<file path="config.mk">
export PLATFORM = ihp-sg13g2
export DESIGN_NAME = clock_divider_ctrl
export DESIGN_NICKNAME = d
export VERILOG_FILES = /design/src/rtl/clkdiv_pkg.sv /design/src/rtl/rr_arbiter.sv /design/src/rtl/clock_divider_ctrl.sv
export SDC_FILE = /design/constraint.sdc
export NUM_CORES = 1
export LEC_CHECK = 0
export BUFFER_PORTS_ARGS = -buffer_cell sg13g2_buf_1
export CORE_MARGIN = 24
export CORE_UTILIZATION = 45
export CTS_CLUSTER_DIAMETER = 120
export DETAILED_ROUTE_END_ITERATION = 8
export GPL_ROUTABILITY_DRIVEN = 0
export PLACE_DENSITY = 0.77
export SLEW_MARGIN = 40
export SYNTH_ARGS = -nofsm -noshare
export SYNTH_HDL_FRONTEND = slang
export SYNTH_SLANG_ARGS = --single-unit
</file>
<file path="constraint.sdc">
create_clock -name clock_in -period 1.67 [get_ports clock_in]
set_input_delay 0.0835 -clock clock_in [delete_from_list [all_inputs] [get_ports clock_in]]
set_output_delay 0.0835 -clock clock_in [all_outputs]
set_load 0.01 [all_outputs]
</file>
<file path="src/rtl/clkdiv_pkg.sv">
// Shared types and constants for the clock divider controller and its arbiter.
// Also provides the index-width helper used by every requester-indexed vector.
package clkdiv_pkg;

    typedef enum logic [1:0] {
        IDLE     = 2'd0,
        RUN      = 2'd1,
        STOPPING = 2'd2
    } state_t;

    localparam int MIN_DIV   = 2;
    localparam int DEFAULT_N = 8;

    // A single requester still needs a one-bit index so vectors stay legal.
    function automatic int ptr_width(input int num);
        return (num > 1) ? $clog2(num) : 1;
    endfunction

endpackage

</file>
<file path="src/rtl/rr_arbiter.sv">
// Round-robin arbiter: grants the first request at or after the rotating pointer.
// The pointer advances past the granted index when the owner signals a transfer.
module rr_arbiter
    import clkdiv_pkg::*;
#(
    parameter  int NUM_REQ = 2,
    localparam int IDX_W   = ptr_width(NUM_REQ)
) (
    input  logic               i_clk,
    input  logic               i_rst_n,
    input  logic [NUM_REQ-1:0] i_req,
    input  logic               i_enable,
    input  logic               i_update,
    output logic [NUM_REQ-1:0] o_grant,
    output logic [IDX_W-1:0]   o_grant_idx,
    output logic               o_grant_valid
);

    logic [IDX_W-1:0]   r_ptr;
    logic [NUM_REQ-1:0] w_grant;
    logic [IDX_W-1:0]   w_idx;
    logic               w_found;

    always_comb begin
        w_grant = '0;
        w_idx   = '0;
        w_found = 1'b0;
        for (int off = 0; off < NUM_REQ; off++) begin
            int cand;
            cand = int'(r_ptr) + off;
            if (cand >= NUM_REQ) begin
                cand = cand - NUM_REQ;
            end
            if (i_enable && !w_found && i_req[IDX_W'(cand)]) begin
                w_found                = 1'b1;
                w_grant[IDX_W'(cand)]  = 1'b1;
                w_idx                  = IDX_W'(cand);
            end
        end
    end

    always_ff @(posedge i_clk or negedge i_rst_n) begin
        if (!i_rst_n) begin
            r_ptr <= '0;
        end else if (i_update) begin
            r_ptr <= (w_idx == IDX_W'(NUM_REQ - 1)) ? '0 : w_idx + IDX_W'(1);
        end
    end

    assign o_grant       = w_grant;
    assign o_grant_idx   = w_idx;
    assign o_grant_valid = w_found;

endmodule

</file>
<file path="src/rtl/clock_divider_ctrl.sv">
// Run-time divider controller: arbitrates divisor updates, owns the divide
// counter and start/stop sequencing, and swaps divisors only on period boundaries.
module clock_divider_ctrl
    import clkdiv_pkg::*;
#(
    parameter int N           = DEFAULT_N,
    parameter int NUM_REQ     = 2,
    parameter int DEFAULT_DIV = 2
) (
    input  logic                 clock_in,
    input  logic                 reset_n,
    input  logic                 run,
    input  logic [NUM_REQ-1:0]   req_valid,
    input  logic [NUM_REQ*N-1:0] req_divisor,
    output logic [NUM_REQ-1:0]   req_ready,
    output logic                 clock_out,
    output logic                 tick,
    output logic [N-1:0]         active_divisor,
    output logic                 busy,
    output logic                 err
);

    localparam int IDX_W = ptr_width(NUM_REQ);

    state_t           r_state;
    logic [N-1:0]     r_counter;
    logic [N-1:0]     r_active;
    logic [N-1:0]     r_pending;
    logic             r_busy;
    logic             r_err;
    logic             r_clk_out;
    logic             r_tick;

    logic [NUM_REQ-1:0] w_grant;
    logic [IDX_W-1:0]   w_grant_idx;
    logic               w_grant_valid;
    logic [N-1:0]       w_req_div [NUM_REQ];
    logic [N-1:0]       w_sel_div;
    logic               w_div_ok;
    logic               w_transfer;
    logic               w_boundary;
    logic               w_apply;
    logic               w_running_next;
    logic [N-1:0]       w_counter_next;
    logic [N-1:0]       w_active_next;

    rr_arbiter #(
        .NUM_REQ (NUM_REQ)
    ) u_arb (
        .i_clk         (clock_in),
        .i_rst_n       (reset_n),
        .i_req         (req_valid),
        .i_enable      (!r_busy),
        .i_update      (w_transfer),
        .o_grant       (w_grant),
        .o_grant_idx   (w_grant_idx),
        .o_grant_valid (w_grant_valid)
    );

    for (genvar gi = 0; gi < NUM_REQ; gi++) begin : g_slice
        assign w_req_div[gi] = req_divisor[gi*N +: N];
    end

    assign w_sel_div  = w_req_div[w_grant_idx];
    assign w_div_ok   = (w_sel_div >= N'(MIN_DIV));
    assign w_transfer = w_grant_valid;
    assign w_boundary = (r_counter == r_active - N'(1));
    // A pending divisor lands on the wrap edge, or straight away when stopped.
    assign w_apply    = r_busy && ((r_state == IDLE) || w_boundary);

    always_comb begin
        w_active_next  = w_apply ? r_pending : r_active;
        w_running_next = 1'b0;
        case (r_state)
            IDLE:     w_running_next = run;
            RUN:      w_running_next = run || !w_boundary;
            STOPPING: w_running_next = run || !w_boundary;
            default:  w_running_next = 1'b0;
        endcase
        w_counter_next = '0;
        if ((r_state != IDLE) && !w_boundary) begin
            w_counter_next = r_counter + N'(1);
        end
    end

    always_ff @(posedge clock_in or negedge reset_n) begin
        if (!reset_n) begin
            r_state   <= IDLE;
            r_counter <= '0;
            r_active  <= N'(DEFAULT_DIV);
            r_pending <= '0;
            r_busy    <= 1'b0;
            r_err     <= 1'b0;
            r_clk_out <= 1'b0;
            r_tick    <= 1'b0;
        end else begin
            case (r_state)
                IDLE:     if (run) r_state <= RUN;
                // Dropping run exactly on the last cycle ends the period right here.
                RUN:      if (!run) r_state <= w_boundary ? IDLE : STOPPING;
                STOPPING: begin
                    if (run) begin
                        r_state <= RUN;
                    end else if (w_boundary) begin
                        r_state <= IDLE;
                    end
                end
                default:  r_state <= IDLE;
            endcase

            r_counter <= w_counter_next;
            r_active  <= w_active_next;
            r_clk_out <= w_running_next && (w_counter_next < (w_active_next >> 1));
            r_tick    <= w_running_next && (w_counter_next == '0);
            r_err     <= w_transfer && !w_div_ok;

            if (w_transfer && w_div_ok) begin
                r_pending <= w_sel_div;
                r_busy    <= 1'b1;
            end else if (w_apply) begin
                r_busy    <= 1'b0;
            end
        end
    end

    assign req_ready      = w_grant;
    assign clock_out      = r_clk_out;
    assign tick           = r_tick;
    assign active_divisor = r_active;
    assign busy           = r_busy;
    assign err            = r_err;

endmodule

</file>
==> results.json, run 1 <==
{
  "die_h_um": 136,
  "r2r_start": "r_counter[7]",
  "post_synth_most_frequent_cells": "sg13g2_dfrbpq_1 (31), sg13g2_mux2_1 (21), sg13g2_nor2_1 (18)",
  "worstPathMaxFanout": 7,
  "post_synth_instance_area_mm2": 0.00351,
  "rsz_0062_raised_after_global_routing": "yes",
  "wire_length_of_the_first_global_routing_pass_mm": 10.4,
  "wl_per_cell_um": 22.4,
  "diodes": 0,
  "gr-usage-all-layers_pct": 5.06,
  "finClkSkew_ps": 6.77,
  "floorplan.initialDensity_pct": 48.0,
  "post-synth-top-area-fraction_pct": 43.3,
  "avgSynthCellArea_um2": 16.2,
  "clock-sinks": 31,
  "num_tap_cells": 0,
  "tritoncts": "built",
  "grt-ovfl-total": 0,
  "ctsLongestPathBuffers": 2,
  "power_mw": 3.01,
  "detailedRoute.firstPassIterationCount": 4,
  "timing.critical_path.cells": "xnor2_1 > nand3_1 > a21o_1 > a221oi_1 > buf_4 > buf_1 > a221oi_1 > o21ai_1 > and4_1 > o21ai_1 > nand4_1 > a21oi_1",
  "result_of_the_run": "finished with violations",
  "cp-startpoint": "r_counter[7]",
  "yosysMostFrequentCell": "sg13g2_dfrbpq_1",
  "ys.flop_type": "sg13g2_dfrbpq_1",
  "floorplan.die_area_mm2": 0.0186,
  "total_leakage_power_nw": 215,
  "grt_pass1_vias": 1769,
  "final_wirelength_mm": 6.61,
  "port_buffers": 32,
  "synthDistinctLibCells": 37,
  "rows": 22,
  "synthCells": 217,
  "setup_viol": 1,
  "max_stage_delay_ps": 220,
  "worst_setup_path_start_kind": "flop",
  "postLayoutCoreUtil_pct": 57.1,
  "biggest_area_consumer_among_synthesized_cells": "sg13g2_dfrbpq_1",
  "yosysWarnings": 1,
  "hpwl_after_detailed_placement_mm": 5.33,
  "timing_max_transition_violations_final": 0,
  "power_density_mw_per_mm2": 720,
  "critical_path.slowest_cell": "sg13g2_and4_1",
  "die_w_um": 136,
  "drv_fanout": 0,
  "totalNegativeSetupSlack_ps": -65.6,
  "critical_path_arrival_ps": 1830,
  "detail_route.vias_per_cell": 5.74,
  "clkSlewWorstSetupHoldPaths_ps": 40,
  "number_of_antenna_violations_at_the_first_check_in_global_routing": 0,
  "worst_slew_pin_slew_ps": 254,
  "vdd_ir_drop_max_uv": 5920,
  "min_tclk_post_route_ps": 1740,
  "synth_nets": 238,
  "clock_tree.htree_level_count": 3,
  "ios": 35,
  "drcViolationCount": 0,
  "hold_path_startpoint": "run",
  "numCtsBuffers": 9,
  "regToRegSetupSlack_ps": -70,
  "timing.fmax_mhz": 576,
  "failed_checks": "negative setup slack",
  "synth_seq_area_share_pct": 43.3,
  "drt_first_iter_violations": 79,
  "hold_viol_final": 0,
  "area_growth_from_synthesis_to_layout_pct": 19.0,
  "drtAntennaViolNets": 0,
  "crit_type": "flop to flop",
  "worst_slack_ps": -65.6,
  "route.vias.total": 1694,
  "setup_slack_after_placement_ps": -96.6,
  "timing.hold.worst.class": "input port to flop",
  "layout.nets": 317,
  "synth-seq-cells": 31,
  "worst_setup_ep_type": "flop",
  "synth_area_leaders": "sg13g2_dfrbpq_1 (43%), sg13g2_mux2_1 (11%), sg13g2_o21ai_1 (3.9%)",
  "layout_worst_path_cycle_share_pct": 104,
  "design.core.area_mm2": 0.00730,
  "timing.max_cap.violations": 0,
  "largest_net_degree_at_the_start_of_global_routing": 9,
  "cts_root_buffer": "sg13g2_buf_4",
  "crit_required_ps": 1760,
  "max_slew_margin_pct": 89.9,
  "worst_skew_pair.late_latency_ps": 220,
  "drive_above_1_share_pct": 10.5
}
[registers in the layout, indices dropped and copies added (netlist names)]
signal and count:
clock_out 1, r_pending 8, busy 1, err 1, active_divisor 8, r_counter 8
u_arb.r_ptr 1, r_state 2, tick 1
[worst max-delay path: cells and delay by family, from the launching register on]
| family | cells | cell delay [ps] |
|---|---|---|
| buf+inv | 2 | 240 |
| xor+xnor | 1 | 150 |
| flops | 1 | 200 |
| simple gates | 3 | 390 |
| compound gates | 6 | 650 |
[power by group]
group	internal, mW	switching, mW
combinational	0.577	0.561
sequential	1.35	0.149
clock	0.198	0.167
total	2.13	0.877
[cell families (layout without fill, tap and decap cells)]
group | count (synthesis) | after routing | synth area share (%)
mux | 21 | 21 | 10.9
other cells | 1 | 1 | 0.207
flops | 31 | 31 | 43.3
xor+xnor | 11 | 11 | 4.56
compound gates | 42 | 42 | 12.8
buf+inv | 19 | 97 | 3.99
simple gates | 92 | 92 | 24.2
[stage by stage]
| step | cells | hold WS, ps | instance area, um^2 |
|---|---|---|---|
| after floorplan | 217 | 142 | 3510 |
| after global placement | 278 | 258 | 3930 |
| after detailed placement | 278 | 247 | 3930 |
| after CTS | 292 | 30.3 | 4140 |
| after global routing | 295 | 29.2 | 4170 |
| final | 295 | 29.2 | 4170 |
[per-layer routing]
metal	global-route usage [%]	vias up	wire [um]
Metal3	7.92	31	2970
Metal4	0	3	193
Metal5	0	-	9
Metal2	12.9	721	3440
Metal1	-	939	-
[cell type report]
cell class	count	area, um^2
inverters	13	70.8
tie cells	1	7.26
clock inverters	1	5.44
repair buffers	74	590
multi-input cells	166	1850
clock buffers	9	131
fillers	412	3130
flip-flops and latches	31	1520
[final timing paths]
check	end	cells past startpoint
max reg2reg	clock_out	12
max	clock_out	12
max in group asynchronous	r_pending[0]	3
min reg2reg	active_divisor[1]	1
min in group asynchronous	active_divisor[5]	1
min	r_state[1]	2
[cells in the final DEF, fill, tap and decap left out, types with 4 or more instances in the layout]
cell	n
sg13g2_buf_1	67
sg13g2_dfrbpq_1	29
sg13g2_mux2_1	21
sg13g2_nor2_1	18
sg13g2_o21ai_1	15
sg13g2_nand2_1	14
sg13g2_inv_1	14
sg13g2_nor2b_1	13
sg13g2_buf_4	11
sg13g2_xnor2_1	9
sg13g2_a21oi_1	8
sg13g2_nand3_1	7
sg13g2_a22oi_1	7
sg13g2_and2_1	7
sg13g2_nor3_1	6
sg13g2_a21o_1	5
sg13g2_a221oi_1	4
[repair_timing]
action / CTS / global route
setup buffers: 4 / 3
resized for setup: 3 / 3
hold buffers: 0 / 0
pin swaps: 9 / 1
cloned: 0 / 0
setup endpoints to repair: 1 / 6
Power figures use the tool's default switching activity.
==> inputs of run 2 (changes only) <==
Settings changed: CORE_ASPECT_RATIO from default to 1.4.
==> run 2 against run 1 <==
The run still ends with negative setup slack unresolved. Core utilization grew 0.54 points. Fmax is 1.0% lower. Non-clock buffer count rose by 6. Cell area is 1.0% higher. Largest power group unchanged. Die area up 0.65%. Worst hold slack got worse by 5.4 ps. Sequential share of layout area fell by 0.42 points. Routed wire length decreased by 0.83%. Clock power is essentially flat. Cell count increased by 2.0%.
==> results.json, run 2 (synthesis results as in run 1) <==
{
  "result_of_the_run": "finished with violations",
  "failed_checks": "negative setup slack",
  "total_leakage_power_nw": 214,
  "number_of_antenna_violations_at_the_first_check_in_global_routing": 0,
  "timing.fmax_mhz": 570,
  "dpl-instance-area_mm2": 0.00397,
  "timing_max_transition_violations_final": 0,
  "port_buffers": 32,
  "hold_viol_final": 0,
  "crit_type": "flop to flop",
  "drtAntennaViolNets": 0,
  "wire_length_of_the_first_global_routing_pass_mm": 10.7,
  "regToRegSetupSlack_ps": -80,
  "worst_slack_ps": -83.7,
  "clock_tree.htree_level_count": 3,
  "timing.hold.worst.class": "input port to flop",
  "finClkSkew_ps": 5.85,
  "holdWs_ps": 23.9,
  "grt.metal3_usage_pct": 6.75,
  "largest_net_degree_at_the_start_of_global_routing": 9,
  "worst_slew_pin_slew_ps": 268,
  "cp-startpoint": "r_counter[7]",
  "die_w_um": 123,
  "clkSlewWorstSetupHoldPaths_ps": 40,
  "rsz_0062_raised_after_global_routing": "yes",
  "floorplan.die_area_mm2": 0.0187,
  "postCtsHoldBufs": 0,
  "r2r_start": "r_counter[7]",
  "finalInstanceArea_mm2": 0.00422,
  "grt_util_metal4_pct": 0.0973,
  "vdd_ir_drop_max_uv": 7930,
  "setup_viol": 8,
  "drv_fanout": 0,
  "worst_setup_path_start_kind": "flop",
  "hold_path_startpoint": "run",
  "timing.max_cap.violations": 0,
  "rows": 26,
  "clock-sinks": 31,
  "numCtsBuffers": 9,
  "metal2_usage_pct": 14.0,
  "final_wirelength_mm": 6.56,
  "detail_route.vias_per_cell": 5.83,
  "crit_required_ps": 1770,
  "worst_setup_ep_type": "flop",
  "max_slew_margin_pct": 89.3,
  "ctsLongestPathBuffers": 2,
  "drive_above_1_share_pct": 12.0,
  "mostFrequentLayoutCell": "sg13g2_buf_1",
  "floorplan.initialDensity_pct": 47.9,
  "worst_skew_pair.late_latency_ps": 220,
  "layout_worst_path_cycle_share_pct": 105,
  "power_mw": 3.01,
  "grt.busiest_layer": "Metal2",
  "layout.nets": 323,
  "diodes": 0,
  "detailedRoute.firstPassIterationCount": 4,
  "grt-ovfl-total": 0,
  "most-common-layout-cells": "sg13g2_buf_1 (68), sg13g2_dfrbpq_1 (30), sg13g2_mux2_1 (21)",
  "power_density_mw_per_mm2": 713,
  "design.core.area_mm2": 0.00731,
  "drt_first_iter_violations": 124,
  "ios": 35,
  "drcViolationCount": 0,
  "totalNegativeSetupSlack_ps": -534,
  "worstRegToRegCells": 13,
  "min_tclk_post_route_ps": 1750,
  "wl_per_cell_um": 21.8,
  "route.vias.total": 1756,
  "worst_hold_path.num_cells": 2,
  "grt_pass1_vias": 1757,
  "r2r-end": "active_divisor[4]",
  "critical_path_arrival_ps": 1860,
  "hold_end": "r_state[1]",
  "area_growth_from_synthesis_to_layout_pct": 20.3,
  "cts_root_buffer": "sg13g2_buf_4",
  "num_tap_cells": 0,
  "worstPathMaxFanout": 7,
  "tritoncts": "built",
  "gr-usage-all-layers_pct": 4.99,
  "die_h_um": 152,
  "hpwl_after_detailed_placement_mm": 5.34
}
==> run 2: worst max path at each step <==
stage / end
6_report: active_divisor[4]
3_5_place_dp: clock_out
5_1_grt: clock_out
3_3_place_gp: clock_out
4_1_cts: clock_out
2_1_floorplan: clock_out
==> run 2: repair_timing <==
action	4_1_cts	5_1_grt
setup buffers	3	5
pin swaps	8	1
cloned	0	0
resized for setup	3	6
endpoints found under the setup margin	1	8
==> run 2: where the power goes <==
group | switching (mW) | internal, mW | total (mW)
sequential | 0.135 | 1.35 | 1.49
combinational | 0.572 | 0.581 | 1.15
clock | 0.168 | 0.198 | 0.367
==> run 2: critical path: stages, from the launching register on <==
cell and delay, ps:
sg13g2_dfrbpq_1 200, sg13g2_xnor2_1 180, sg13g2_nand3_1 110, sg13g2_a21o_1 140, sg13g2_a221oi_1 130, sg13g2_buf_2 140, sg13g2_buf_1 80, sg13g2_a21o_2 120
sg13g2_buf_2 90, sg13g2_buf_8 70, sg13g2_nand2_2 60, sg13g2_buf_2 100, sg13g2_buf_8 80, sg13g2_mux2_1 130
==> run 2: layout make-up <==
cell class	instances	area, um^2
Clock buffer	9	131
Clock inverter	1	5.44
Fill cell	411	3100
Inverter	13	70.8
Multi-Input combinational cell	166	1850
Sequential cell	31	1520
Tie cell	1	7.26
Timing Repair Buffer	80	631
==> run 2: per-stage QoR <==
step / util (%) / cells / setup WS [ps]
floorplan: - / 217 / 61.4
global placement: 54.3 / 283 / -6.06
detailed placement: 54.3 / 283 / -49.8
CTS: 56.7 / 296 / -15.9
global route: 57.7 / 301 / -193
finish: 57.7 / 301 / -83.7
==> run 2: layer usage <==
layer   vias up  wire (um)
Metal1      954          -
Metal2      761       3910
Metal3       41       2430
Metal4        0        223
Metal5        -          0
==> inputs of run 3 (changes only) <==
Settings changed: ABC_AREA from default to 1, PLACE_DENSITY 0.77 to 0.78.
==> run 3 against run 2 <==
First-iteration DRC count is 9.7% lower. Count of clock-buffer cells in the layout stayed put. Largest cell class is now sequential cells. Fmax is 0.95% higher. Non-clock buffer count is 6 lower. The flow still finishes with violations (negative setup slack). Core utilization is 0.48 points higher. Sequential power is 3% lower. Die area is 6.4% lower.
==> results.json, run 3 <==
{
  "clock-sinks": 31,
  "grt-ovfl-total": 0,
  "setup_slack_after_placement_ps": -93.2,
  "finalNonFillerCells": 300,
  "post_synth_instance_area_mm2": 0.00316,
  "drcViolationCount": 0,
  "timing_max_transition_violations_final": 0,
  "routed-wl-metal4_um": 222,
  "numCtsBuffers": 9,
  "hpwl_after_detailed_placement_mm": 4.43,
  "layout_worst_path_cycle_share_pct": 104,
  "rows": 25,
  "synth_area_leaders": "sg13g2_dfrbpq_1 (48%), sg13g2_nand2_1 (10%), sg13g2_nor2_1 (5.3%)",
  "total_leakage_power_nw": 193,
  "rsz_0062_raised_after_global_routing": "yes",
  "clkSlewWorstSetupHoldPaths_ps": 40,
  "synthDistinctLibCells": 30,
  "floorplan.initialDensity_pct": 47.4,
  "postLayoutCoreUtil_pct": 58.1,
  "num_tap_cells": 0,
  "detailedRoute.firstPassIterationCount": 4,
  "drive_above_1_share_pct": 15.0,
  "finalInstanceArea_mm2": 0.00388,
  "totalNegativeSetupSlack_ps": -67.2,
  "result_of_the_run": "finished with violations",
  "route.vias.total": 1515,
  "number_of_antenna_violations_at_the_first_check_in_global_routing": 0,
  "area_growth_from_synthesis_to_layout_pct": 22.6,
  "clock_tree.htree_level_count": 3,
  "yosysMostFrequentCell": "sg13g2_nand2_1",
  "synth-seq-cells": 31,
  "floorplan.die_area_mm2": 0.0175,
  "critical_path.top_delay_family": "simple AND/OR/NAND/NOR gates",
  "critical_path.n_buffers_inverters": 3,
  "worst_skew_pair.late_latency_ps": 210,
  "metal2_length_mm": 3.23,
  "failed_checks": "negative setup slack",
  "max_stage_delay_ps": 200,
  "synth_seq_area_share_pct": 48.0,
  "dp_cells": 278,
  "largest_net_degree_at_the_start_of_global_routing": 9,
  "critical_path.slowest_cell": "sg13g2_dfrbpq_2",
  "path_common_cell": "sg13g2_nand2_2",
  "crit_type": "flop to flop",
  "worst_setup_path_start_kind": "flop",
  "ctsLongestPathBuffers": 2,
  "worst_slew_pin_slew_ps": 207,
  "post-synth-top-area-fraction_pct": 48.0,
  "wl_metal3_mm": 2.01,
  "dpl-instance-area_mm2": 0.00359,
  "drtAntennaViolNets": 0,
  "power_mw": 2.71,
  "final_wirelength_mm": 5.46,
  "wire_length_of_the_first_global_routing_pass_mm": 8.73,
  "mostFrequentLayoutCell": "sg13g2_buf_1",
  "most-common-layout-cells": "sg13g2_buf_1 (69), sg13g2_nand2_1 (39), sg13g2_inv_1 (30)",
  "holdWs_ps": 15.1,
  "biggest_area_consumer_among_synthesized_cells": "sg13g2_dfrbpq_1",
  "postCtsHoldBufs": 0,
  "port_buffers": 32,
  "ios": 35,
  "grt_pass1_vias": 1491,
  "yosysWarnings": 1,
  "timing.max_cap.violations": 0,
  "crit_required_ps": 1760,
  "tritoncts": "built",
  "timing.fmax_mhz": 576,
  "drv_fanout": 0,
  "cts_root_buffer": "sg13g2_buf_4",
  "synthCells": 221,
  "gr-usage-all-layers_pct": 4.51,
  "wl_per_cell_um": 18.2,
  "worst_setup_ep_type": "flop",
  "die_h_um": 147,
  "timing.critical_path.cells": "buf_1 > buf_1 > nand2_1 > nand2_1 > nand2_1 > nand3_1 > nor2_2 > nand2_2 > nor2b_2 > nand2_2 > nand2_2 > nand2_2 > nand2_1 > o21ai_1 > buf_2 > a22oi_1 > nand2_2 > nand2_2 > nand2_2 > a21oi_2",
  "detail_route.vias_per_cell": 5.05,
  "die_w_um": 119,
  "vdd_ir_drop_max_uv": 8240,
  "diodes": 0,
  "max_slew_margin_pct": 91.7,
  "min_tclk_post_route_ps": 1740,
  "worst_slack_ps": -67.2,
  "power_density_mw_per_mm2": 698,
  "synth_nets": 242,
  "critical_path_arrival_ps": 1830,
  "setup_viol": 1,
  "design.core.area_mm2": 0.00667,
  "post_synth_most_frequent_cells": "sg13g2_nand2_1 (44), sg13g2_dfrbpq_1 (31), sg13g2_inv_1 (30)",
  "layout.nets": 322,
  "timing.hold.worst.class": "input port to flop",
  "hold_viol_final": 0,
  "ys.flop_type": "sg13g2_dfrbpq_1",
  "worstPathMaxFanout": 8,
  "drt_first_iter_violations": 112,
  "avgSynthCellArea_um2": 14.3,
  "finClkSkew_ps": 4.00
}
[run 3: cell count changes after synthesis, sizes merged, moves of 6 or more]
cell,before,now
a21o,7,1
inv,13,34
mux2,21,6
nand2,17,52
nor2,19,25
nor2b,13,4
[run 3: power breakdown]
part	internal [mW]	switching, mW	total, mW
registers	1.34	0.106	1.44
logic	0.407	0.501	0.908
clock network	0.198	0.156	0.354
total	1.94	0.763	2.71
[run 3: timing repair]
action | in CTS | in global routing
pin swaps | 4 | 13
setup endpoints to repair | 1 | 7
setup buffers | 4 | 8
gates resized for setup | 6 | 10
[run 3: cell families after synthesis]
group                     synth area share [%]
muxes                                     3.44
buffers and inverters                     7.86
DFF                                       48.0
and+or+nand+nor                           30.7
xor gates and xnor gates                  2.29
other                                    0.229
AOI/OAI and AO/OA                         7.46
[run 3: routing by layer]
layer / vias up / GRT usage, % / share of wire [%]
Metal5: - / 0 / 0
Metal4: 0 / 0 / 4.1
Metal3: 36 / 6.09 / 37
Metal2: 596 / 12.8 / 59
Metal1: 883 / - / -
[run 3: worst paths after layout]
path	slack, ps	depth (start not counted)	to	start
max	-70	20	clock_out	active_divisor[2]
min	20	2	r_state[1]	run
min in group asynchronous	60	1	tick	reset_n
max in group asynchronous	1090	3	r_pending[2]	reset_n
max reg2reg	-70	20	clock_out	active_divisor[2]
min reg2reg	290	2	r_pending[3]	r_pending[3]
[run 3: cell type report]
cell class              count  area [um^2]
fillers                   376         2790
flip-flops and latches     31         1520
multi-input cells         150         1420
repair buffers             74          581
inverters                  34          205
clock buffers               9          131
tie cells                   1         7.26
clock inverters             1         5.44
